**src/rtl/conv_layer_scheduler_pkg.sv**
```systemverilog
// Shared types for the convolution layer scheduler:
// FSM state encoding and index width.
package conv_layer_scheduler_pkg;

    localparam int IDX_W = 5;

    typedef enum logic [2:0] {
        S_IDLE    = 3'b000,
        S_WGT_REQ = 3'b001,
        S_START   = 3'b010,
        S_RUN     = 3'b011,
        S_ADVANCE = 3'b100,
        S_DONE    = 3'b101,
        S_ERROR   = 3'b110
    } state_t;

    function automatic logic is_busy(input state_t s);
        return !(s inside {S_IDLE, S_DONE, S_ERROR});
    endfunction

endpackage

```
**src/rtl/conv_layer_scheduler_watchdog.sv**
```systemverilog
// Pass watchdog: cleared by load, counts while enabled,
// saturates and flags expiry at LIMIT-1.
module pass_watchdog #(
    parameter int LIMIT = 16,
    parameter int W     = $clog2(LIMIT)
) (
    input  logic clk_i,
    input  logic rst_i,
    input  logic load_i,
    input  logic en_i,
    output logic expire_o
);

    logic [W-1:0] count_q;

    assign expire_o = (count_q == W'(LIMIT - 1));

    always_ff @(posedge clk_i) begin
        if (rst_i) begin
            count_q <= '0;
        end else if (load_i) begin
            count_q <= '0;
        end else if (en_i && !expire_o) begin
            count_q <= count_q + 1'b1;
        end
    end

endmodule

```
**src/rtl/conv_layer_scheduler.sv**
```systemverilog
// Walks every (kernel, channel) pass of one layer, fetching
// weights and launching the PE controller for each pass.
module conv_layer_scheduler
    import conv_layer_scheduler_pkg::*;
#(
    parameter int NUM_CHANNEL = 3,
    parameter int NUM_KERNEL  = 4,
    parameter int IFM_WIDTH   = 64,
    parameter int IFM_HEIGHT  = 64,
    parameter int KERNEL_SIZE = 3,
    parameter int TIMEOUT     = IFM_WIDTH * IFM_HEIGHT + KERNEL_SIZE + 16,
    parameter int WGT_AW      = 8
) (
    input  logic              clk1,
    input  logic              rst,
    input  logic              layer_start,
    input  logic              err_clear,
    output logic              wgt_req,
    output logic [WGT_AW-1:0] wgt_addr,
    input  logic              wgt_ack,
    output logic              pe_start_conv,
    output logic              pe_start_again,
    input  logic              pe_end_conv,
    output logic [IDX_W-1:0]  kernel_idx,
    output logic [IDX_W-1:0]  channel_idx,
    output logic              psum_clear,
    output logic              psum_accum,
    output logic              ofm_write,
    output logic              layer_busy,
    output logic              layer_done,
    output logic              error
);

    localparam logic [IDX_W-1:0] LAST_CH = IDX_W'(NUM_CHANNEL - 1);
    localparam logic [IDX_W-1:0] LAST_K  = IDX_W'(NUM_KERNEL - 1);

    state_t             state_q, state_d;
    logic [IDX_W-1:0]   kern_q, kern_d;
    logic [IDX_W-1:0]   chan_q, chan_d;
    logic               first_q, first_d;
    logic [WGT_AW-1:0]  addr_q, addr_d;
    logic               req_q, sconv_q, sagain_q;
    logic               clr_q, acc_q, ofm_q;
    logic               busy_q, done_q, err_q;
    logic               wd_expire;

    pass_watchdog #(
        .LIMIT (TIMEOUT)
    ) u_wd (
        .clk_i    (clk1),
        .rst_i    (rst),
        .load_i   (state_q == S_START),
        .en_i     (state_q == S_RUN),
        .expire_o (wd_expire)
    );

    always_comb begin
        state_d = state_q;
        kern_d  = kern_q;
        chan_d  = chan_q;
        first_d = first_q;
        unique case (state_q)
            S_IDLE: begin
                if (layer_start) begin
                    state_d = S_WGT_REQ;
                    kern_d  = '0;
                    chan_d  = '0;
                    first_d = 1'b1;
                end
            end
            S_WGT_REQ: begin
                if (wgt_ack) state_d = S_START;
            end
            S_START: begin
                first_d = 1'b0;
                state_d = S_RUN;
            end
            S_RUN: begin
                // A finishing pass beats a same-cycle expiry.
                if (pe_end_conv)    state_d = S_ADVANCE;
                else if (wd_expire) state_d = S_ERROR;
            end
            S_ADVANCE: begin
                if (chan_q < LAST_CH) begin
                    chan_d  = chan_q + 1'b1;
                    state_d = S_WGT_REQ;
                end else begin
                    chan_d = '0;
                    if (kern_q == LAST_K) begin
                        state_d = S_DONE;
                    end else begin
                        kern_d  = kern_q + 1'b1;
                        state_d = S_WGT_REQ;
                    end
                end
            end
            S_DONE: begin
                state_d = S_IDLE;
            end
            S_ERROR: begin
                if (err_clear) state_d = S_IDLE;
            end
            default: begin
                state_d = S_IDLE;
            end
        endcase
    end

    assign addr_d = WGT_AW'(32'(kern_d) * 32'(NUM_CHANNEL) + 32'(chan_d));

    // Outputs are decoded from next state so they align with it.
    always_ff @(posedge clk1) begin
        if (rst) begin
            state_q  <= S_IDLE;
            kern_q   <= '0;
            chan_q   <= '0;
            first_q  <= 1'b0;
            addr_q   <= '0;
            req_q    <= 1'b0;
            sconv_q  <= 1'b0;
            sagain_q <= 1'b0;
            clr_q    <= 1'b0;
            acc_q    <= 1'b0;
            ofm_q    <= 1'b0;
            busy_q   <= 1'b0;
            done_q   <= 1'b0;
            err_q    <= 1'b0;
        end else begin
            state_q  <= state_d;
            kern_q   <= kern_d;
            chan_q   <= chan_d;
            first_q  <= first_d;
            addr_q   <= addr_d;
            req_q    <= (state_d == S_WGT_REQ);
            sconv_q  <= (state_d == S_START) && first_q;
            sagain_q <= (state_d == S_START) && !first_q;
            clr_q    <= (state_d == S_RUN) && (chan_d == '0);
            acc_q    <= (state_d == S_RUN) && (chan_d != '0);
            ofm_q    <= (state_d == S_ADVANCE) && (chan_d == LAST_CH);
            busy_q   <= is_busy(state_d);
            done_q   <= (state_d == S_DONE);
            err_q    <= (state_d == S_ERROR);
        end
    end

    assign wgt_req        = req_q;
    assign wgt_addr       = addr_q;
    assign pe_start_conv  = sconv_q;
    assign pe_start_again = sagain_q;
    assign kernel_idx     = kern_q;
    assign channel_idx    = chan_q;
    assign psum_clear     = clr_q;
    assign psum_accum     = acc_q;
    assign ofm_write      = ofm_q;
    assign layer_busy     = busy_q;
    assign layer_done     = done_q;
    assign error          = err_q;

endmodule

```
**config.mk**
```make
export PLATFORM = asap7
export DESIGN_NAME = conv_layer_scheduler
export DESIGN_NICKNAME = d
export VERILOG_FILES = /design/src/rtl/conv_layer_scheduler_pkg.sv /design/src/rtl/conv_layer_scheduler_watchdog.sv /design/src/rtl/conv_layer_scheduler.sv
export SDC_FILE = /design/constraint.sdc
export NUM_CORES = 1
export LEC_CHECK = 0
export BUFFER_PORTS_ARGS = -buffer_cell BUFx4_ASAP7_75t_R
export CORE_ASPECT_RATIO = 1.1
export CORE_MARGIN = 2
export CORE_UTILIZATION = 62
export CORNER = WC
export DETAILED_ROUTE_END_ITERATION = 16
export PLACE_DENSITY = 0.9
export SYNTH_ARGS = -nofsm -noshare
export SYNTH_HDL_FRONTEND = slang
export SYNTH_SLANG_ARGS = --single-unit
```
**constraint.sdc**
```tcl
# times in ps, capacitances in fF
create_clock -name clk1 -period 1120 [get_ports clk1]
set_input_delay 168 -clock clk1 [delete_from_list [all_inputs] [get_ports clk1]]
set_output_delay 168 -clock clk1 [all_outputs]
set_load 2 [all_outputs]
```
==> run_results.csv, run 1 <==
group,metric,value,unit
status,status,"finished, final reports clean",
timing,hold_violations,0,
cells_and_area,fin_util,71.1,%
timing,setup_viol,0,
hold_path,hold_depth,1,
die,die_w,11.0,um
timing,fin_ws,259,ps
worst_setup_path,crit_type,"reg2reg",
pwr,p_total,0.0000603,W
timing,timing.fmax,1.16,GHz
die,row_count,28,
placement,port-buffer-count,31,
die,io_pins,33,
cells_and_area,regArea,12.5,um^2
routing,wl_m3,271,um
routing,drtIter0Drc,31,
placement,pre_cts_ws,277,ps
cts,clk_pin_slew_worst_paths,60,ps
routing,ant_nets,0,
synth,synth_cells,260,
timing,min_period,861,ps
timing,rsz0062_at_grt,"false",
synth,syn_avg_cell_area,0.130,um^2
cells_and_area,drive_above_1_share,36.9,%
grt,grt_pass1_wl,877,um
worst_setup_path,required,1179,ps
cells_and_area,mostFrequentLayoutCells,"DFFHQNx1, INVx1, BUFx4",
pwr,cellLeakagePower,560,nW
timing,maxSlewViolCount,0,
cells_and_area,fin_nets,293,
timing,tightestPinTransition,177,ps
routing,route.m4.wl,45,um
worst_setup_path,worstSetupStartpoint,"state_q[1]",
cts,cts-root-buf,"BUFx2",
synth,synth_cell_type_count,41,
timing,clock-skew-final,9.76,ps
timing,min_period_over_period,76.9,%
synth,synthArstFlopShare,0,%
grt,grt_pass1_vias,1969,
worst_setup_path,startpoint_type,"flip-flop",
routing,vias,2136,
cells_and_area,n_antenna_cell,0,
synth,synth_fp_nets,271,
hold_path,min_to,"pe_start_again",
routing,wire_per_inst,1.58,um
timing,relSlewSlack,44.7,%
cts,insertion_delay,82,ps
routing,first_pass_iters,4,
routing,vias_per_cell,6.32,
worst_setup_path,cp-end-kind,"flip-flop",
timing,finalSetupTns,0,ps
cts,cts-hold-fix-buffers,0,
pwr,ir_worst_vdd,0.472,mV
cts,postCtsSetupRepairBufs,0,
cts,h-tree-depth,2,
worst_setup_path,regToRegSetupSlack,259,ps
run,max_cap_violations,0,
worst_setup_path,cp_data_arrival_time,920,ps
cells_and_area,multiInputGateArea,17.7,um^2
cells_and_area,fillers,271,
cts,cts_tree,"built",
die,die_y,11.7,um
cells_and_area,layout_commonest_cell,"DFFHQNx1",
routing,drc_errors,0,
pwr,powerDensity,1610,nW/um^2
grt,gr-total-overflow,0,
synth,ys.flop_type,"DFFHQNx1",
hold_path,min_from,"first_q",
cts,cts_buffer_depth,2,
cts,cts_buffers,5,
die,die_area,130,um^2
grt,grt.total_usage,5.11,%
synth,ys_ff_latch,43,
routing,drt-total-wl,535,um
cts,clock_sinks,43,
cells_and_area,areaGrowthSynthToFinish,11.0,%
hold_path,hp-class,"reg2reg",
worst_setup_path,crit_path_max_fanout,10,
placement,gp_congestion,0.516,
synth,syn_area,33.8,um^2
cts,cts-resized-gates,0,
worst_setup_path,reg2reg_from,"state_q[1]",
routing,drt-m2-wl,195,um
worst_setup_path,r2r_cells,12,
synth,synth_seq_area_share,37.1,%
worst_setup_path,reg2reg_to,"wgt_addr[5]",
placement,dp_hpwl,432,um
die,core,52.7,um^2
die,initial_core_util,64.1,%
synth,synth_warnings,1,
grt,grt_max_degree,19,
## logic make-up (layout without fill, tap and decap cells)
| group | Yosys count | after routing | synth area share, % |
|---|---|---|---|
| compound gates | 47 | 47 | 16.5 |
| xor+xnor | 14 | 14 | 6.65 |
| fa+ha+maj | 8 | 8 | 4.19 |
| buf+inv | 57 | 79 | 10.4 |
| flops | 43 | 43 | 37.1 |
| other cells | 1 | 1 | 0.130 |
| simple gates | 90 | 90 | 25.1 |
## registers in the layout, indices dropped and copies added (netlist names)
register	cells
ofm_write	1
kernel_idx	5
error	1
psum_clear	1
u_wd.count_q	13
psum_accum	1
wgt_addr	7
channel_idx	5
pe_start_again	1
wgt_req	1
pe_start_conv	1
layer_done	1
first_q	1
state_q	3
layer_busy	1
## worst max path at each step
stage                              to
final                     wgt_addr[5]
after detailed placement  wgt_addr[5]
after floorplan           wgt_addr[5]
after global routing      wgt_addr[5]
after global placement    wgt_addr[5]
after CTS                 wgt_addr[5]
## cell usage after synthesis (4+ instances only)
master     n  area [um^2]
NAND2x1   12         1.05
AND2x2    18         1.57
BUFx2     10        0.729
OA21x2    12         1.22
AND4x1     4        0.408
OR3x1      5        0.437
NOR2x1    13         1.14
DFFHQNx1  43         12.5
INVx1     40         1.75
XNOR2x2   10         1.60
AND3x1    17         1.49
FAx1       5         1.02
OR5x1      4        0.467
OAI21x1   12         1.40
XOR2x2     4        0.642
AO21x1     9        0.787
OR4x1      4        0.408
## routing by layer
metal | share of wire (%) | track usage (%) | vias to the layer above
M7 | 0 | 0 | -
M6 | 0 | 0 | 0
M5 | 3.9 | 1.88 | 0
M4 | 8.4 | 1.84 | 22
M3 | 51 | 11.1 | 120
M2 | 36 | 9.87 | 1117
M1 | - | - | 877
## through the flow
stage                     hold slack, ps  instances  instance area, um^2
after floorplan                     80.7        260                 33.8
after global placement              81.3        331                 36.9
after detailed placement            84.1        331                 36.9
after CTS                           81.2        338                 37.5
after global routing                84.6        338                 37.5
final                               80.3        338                 37.5
## critical path: stages (launching register included)
cell and delay [ps]:
DFFHQNx1 139, NAND2x1 32, OR5x1 97, OA21x2 45, AO21x1 56, FAx1 163, FAx1 67, INVx1 36
MAJx2 48, MAJx2 43, XNOR2x2 41, XNOR2x2 43, AND2x2 28
## layout make-up
class / instances / share of cell area (%)
tie: 1 / 0.117
clock inverter: 1 / 0.195
inverter: 41 / 5.06
timing repair buffer: 31 / 8.45
sequential: 43 / 33.5
tap: 56 / 4.36
clock buffer: 6 / 1.17
multi-input combinational: 159 / 47.2
## power by group
group,internal (W),total [W],switching [W]
combinational,0.00000328,0.00000762,0.00000390
clock,0.00000457,0.0000154,0.0000108
sequential,0.0000366,0.0000374,0.000000686
total,0.0000444,0.0000603,0.0000154
Power figures use the tool's default switching activity.
==> run 2: changes to the inputs <==
--- a/config.mk
+++ b/config.mk
@@ -8,10 +8,10 @@
 export BUFFER_PORTS_ARGS = -buffer_cell BUFx4_ASAP7_75t_R
 export CORE_ASPECT_RATIO = 1.1
 export CORE_MARGIN = 2
-export CORE_UTILIZATION = 62
+export CORE_UTILIZATION = 58
 export CORNER = WC
 export DETAILED_ROUTE_END_ITERATION = 16
-export PLACE_DENSITY = 0.9
+export PLACE_DENSITY = 0.85
 export SYNTH_ARGS = -nofsm -noshare
 export SYNTH_HDL_FRONTEND = slang
 export SYNTH_SLANG_ARGS = --single-unit
==> constraint.sdc (replaced) <==
# times in ps, capacitances in fF
create_clock -name clk1 -period 854 [get_ports clk1]
set_input_delay 128.1 -clock clk1 [delete_from_list [all_inputs] [get_ports clk1]]
set_output_delay 128.1 -clock clk1 [all_outputs]
set_load 2 [all_outputs]
==> run 2 against run 1 <==
Register-to-register slack got worse by 220 ps. First-iteration DRC count fell by 16%. Largest cell class unchanged. Cell count rose by 2.4%. Critical path type unchanged. Core utilization fell by 3.6 points. Sequential power rose by 30%. Setup slack got worse by 220 ps. Routed wire length rose by 5.8%. Power rose by 31%.
==> run_results.csv, run 2 (synthesis results as in run 1) <==
group,metric,value,unit
placement,dp_hpwl,465,um
cells_and_area,layout_commonest_cell,"DFFHQNx1",
placement,port-buffer-count,31,
cts,h-tree-depth,2,
die,initial_core_util,60.0,%
routing,drt-m2-wl,207,um
grt,grt.total_usage,5.29,%
timing,holdWs,77.4,ps
timing,rsz0062_at_grt,"false",
grt,grt_max_degree,19,
cells_and_area,fillers,290,
cells_and_area,regMostFlops,"u_wd.count_q",
routing,wl_m3,289,um
routing,wire_per_inst,1.64,um
placement,gp_congestion,0.525,
cts,cts_buffer_depth,2,
timing,timing.fmax,1.23,GHz
pwr,powerDensity,2080,nW/um^2
die,core,56.2,um^2
timing,setup_viol,0,
cts,cts_buffers,5,
cts,cts-root-buf,"BUFx2",
routing,ant_nets,0,
timing,clock-skew-final,8.35,ps
worst_setup_path,cp-end-kind,"flip-flop",
cts,clk_pin_slew_worst_paths,54,ps
timing,tightestPinTransition,178,ps
die,io_pins,33,
die,die_y,12,um
timing,relSlewSlack,44.5,%
routing,drc_errors,0,
routing,drt-total-wl,566,um
cts,cts_tree,"built",
timing,finalSetupTns,0,ps
worst_setup_path,slowest_stage,"FAx1",
worst_setup_path,worstSetupStartpoint,"channel_idx[3]",
routing,first_pass_iters,3,
cells_and_area,drive_above_1_share,38.2,%
worst_setup_path,slowest_delay,156,ps
status,status,"finished, final reports clean",
hold_path,hp-class,"reg2reg",
routing,route.m4.wl,48,um
timing,maxSlewViolCount,0,
grt,grt_pass1_wl,946,um
grt,gr-total-overflow,0,
timing,min_period,816,ps
worst_setup_path,worstPathCellList,"AND4x1 -> OR5x1 -> OA21x2 -> AO21x1 -> FAx1 -> FAx1 -> INVx1 -> MAJx2 -> MAJx2 -> XNOR2x2 -> XNOR2x2 -> AND2x2",
cts,cts-resized-gates,0,
timing,min_period_over_period,95.6,%
cells_and_area,areaGrowthSynthToFinish,12.4,%
cells_and_area,largest_reg_flops,13,
routing,vias,2170,
worst_setup_path,cp_data_arrival_time,875,ps
cells_and_area,n_antenna_cell,0,
hold_path,min_from,"first_q",
pwr,ir_worst_vdd,0.595,mV
worst_setup_path,required,913,ps
run,max_cap_violations,0,
cts,clock_sinks,43,
worst_setup_path,crit_path_max_fanout,6,
worst_setup_path,reg2reg_from,"channel_idx[3]",
routing,drtIter0Drc,26,
pwr,cellLeakagePower,570,nW
timing,hold_violations,0,
cells_and_area,fin_nets,299,
die,row_count,29,
die,die_w,11.3,um
cells_and_area,mostFrequentLayoutCells,"DFFHQNx1, INVx1, BUFx4",
cts,insertion_delay,81,ps
routing,vias_per_cell,6.27,
die,die_area,135,um^2
worst_setup_path,startpoint_type,"flip-flop",
worst_setup_path,crit_type,"reg2reg",
grt,grt_pass1_vias,2052,
[run 2: changes by cell type in the layout (fill, tap and decap cells not counted)]
cell	delta
BUFx2	+6
[run 2: through the flow]
stage / area (um^2) / utilization (%) / instances / power (W) / worst slack [ps]
global placement: 37.4 / 66.5 / 338 / 0.0000610 / 61.5
global route: 38.0 / 67.5 / 346 / 0.0000813 / 4.59
floorplan: 33.8 / - / 260 / 0.0000591 / 64.1
finish: 38.0 / 67.5 / 346 / 0.0000788 / 37.9
detailed placement: 37.4 / 66.5 / 338 / 0.0000610 / 41.0
CTS: 37.9 / 67.4 / 345 / 0.0000791 / 28.6
[run 2: what timing repair did]
| action | CTS | global route |
|---|---|---|
| setup endpoints to repair | 0 | 1 |
| hold buffers | 0 | 0 |
| setup buffers | 0 | 1 |
[run 2: where the power goes]
group	leakage (nW)	internal, W	switching, W
Clock	6.72	0.00000599	0.0000137
Combinational	454	0.00000436	0.00000549
Sequential	109	0.0000479	0.000000674
[run 2: area by class of cell]
class                           instances  area (um^2)  share of cell area, %
Sequential cell                        43         12.5                   33.0
Inverter                               41         1.90                   4.99
Multi-Input combinational cell        159         17.7                   46.6
Tie cell                                1       0.0437                  0.115
Clock buffer                            6        0.437                   1.15
Timing Repair Buffer                   37         3.60                   9.49
Tap cell                               58         1.69                   4.46
Clock inverter                          1       0.0729                  0.192
[run 2: worst max-delay path: cells and delay by family, from the launching register on]
family / cells / cell delay [ps]
buffers and inverters: 1 / 35
AOI/OAI and AO/OA: 2 / 97
and+or+nand+nor: 3 / 171
DFF: 1 / 98
adders and majority gates: 4 / 310
xor gates and xnor gates: 2 / 83
[run 2: metal layers]
| metal | global-route usage [%] | part of all wire [%] | vias to the layer above |
|---|---|---|---|
| M1 | - | - | 889 |
| M2 | 11.1 | 37 | 1127 |
| M3 | 11.1 | 51 | 131 |
| M4 | 1.71 | 8.5 | 23 |
| M5 | 1.72 | 3.5 | 0 |
| M6 | 0 | 0 | 0 |
| M7 | 0 | 0 | - |
[run 2: worst paths after layout]
kind / end / slack [ps] / cells past startpoint
max: wgt_addr[5] / 38 / 12
min: pe_start_again / 77 / 1
max reg2reg: wgt_addr[5] / 38 / 12
min reg2reg: pe_start_again / 77 / 1
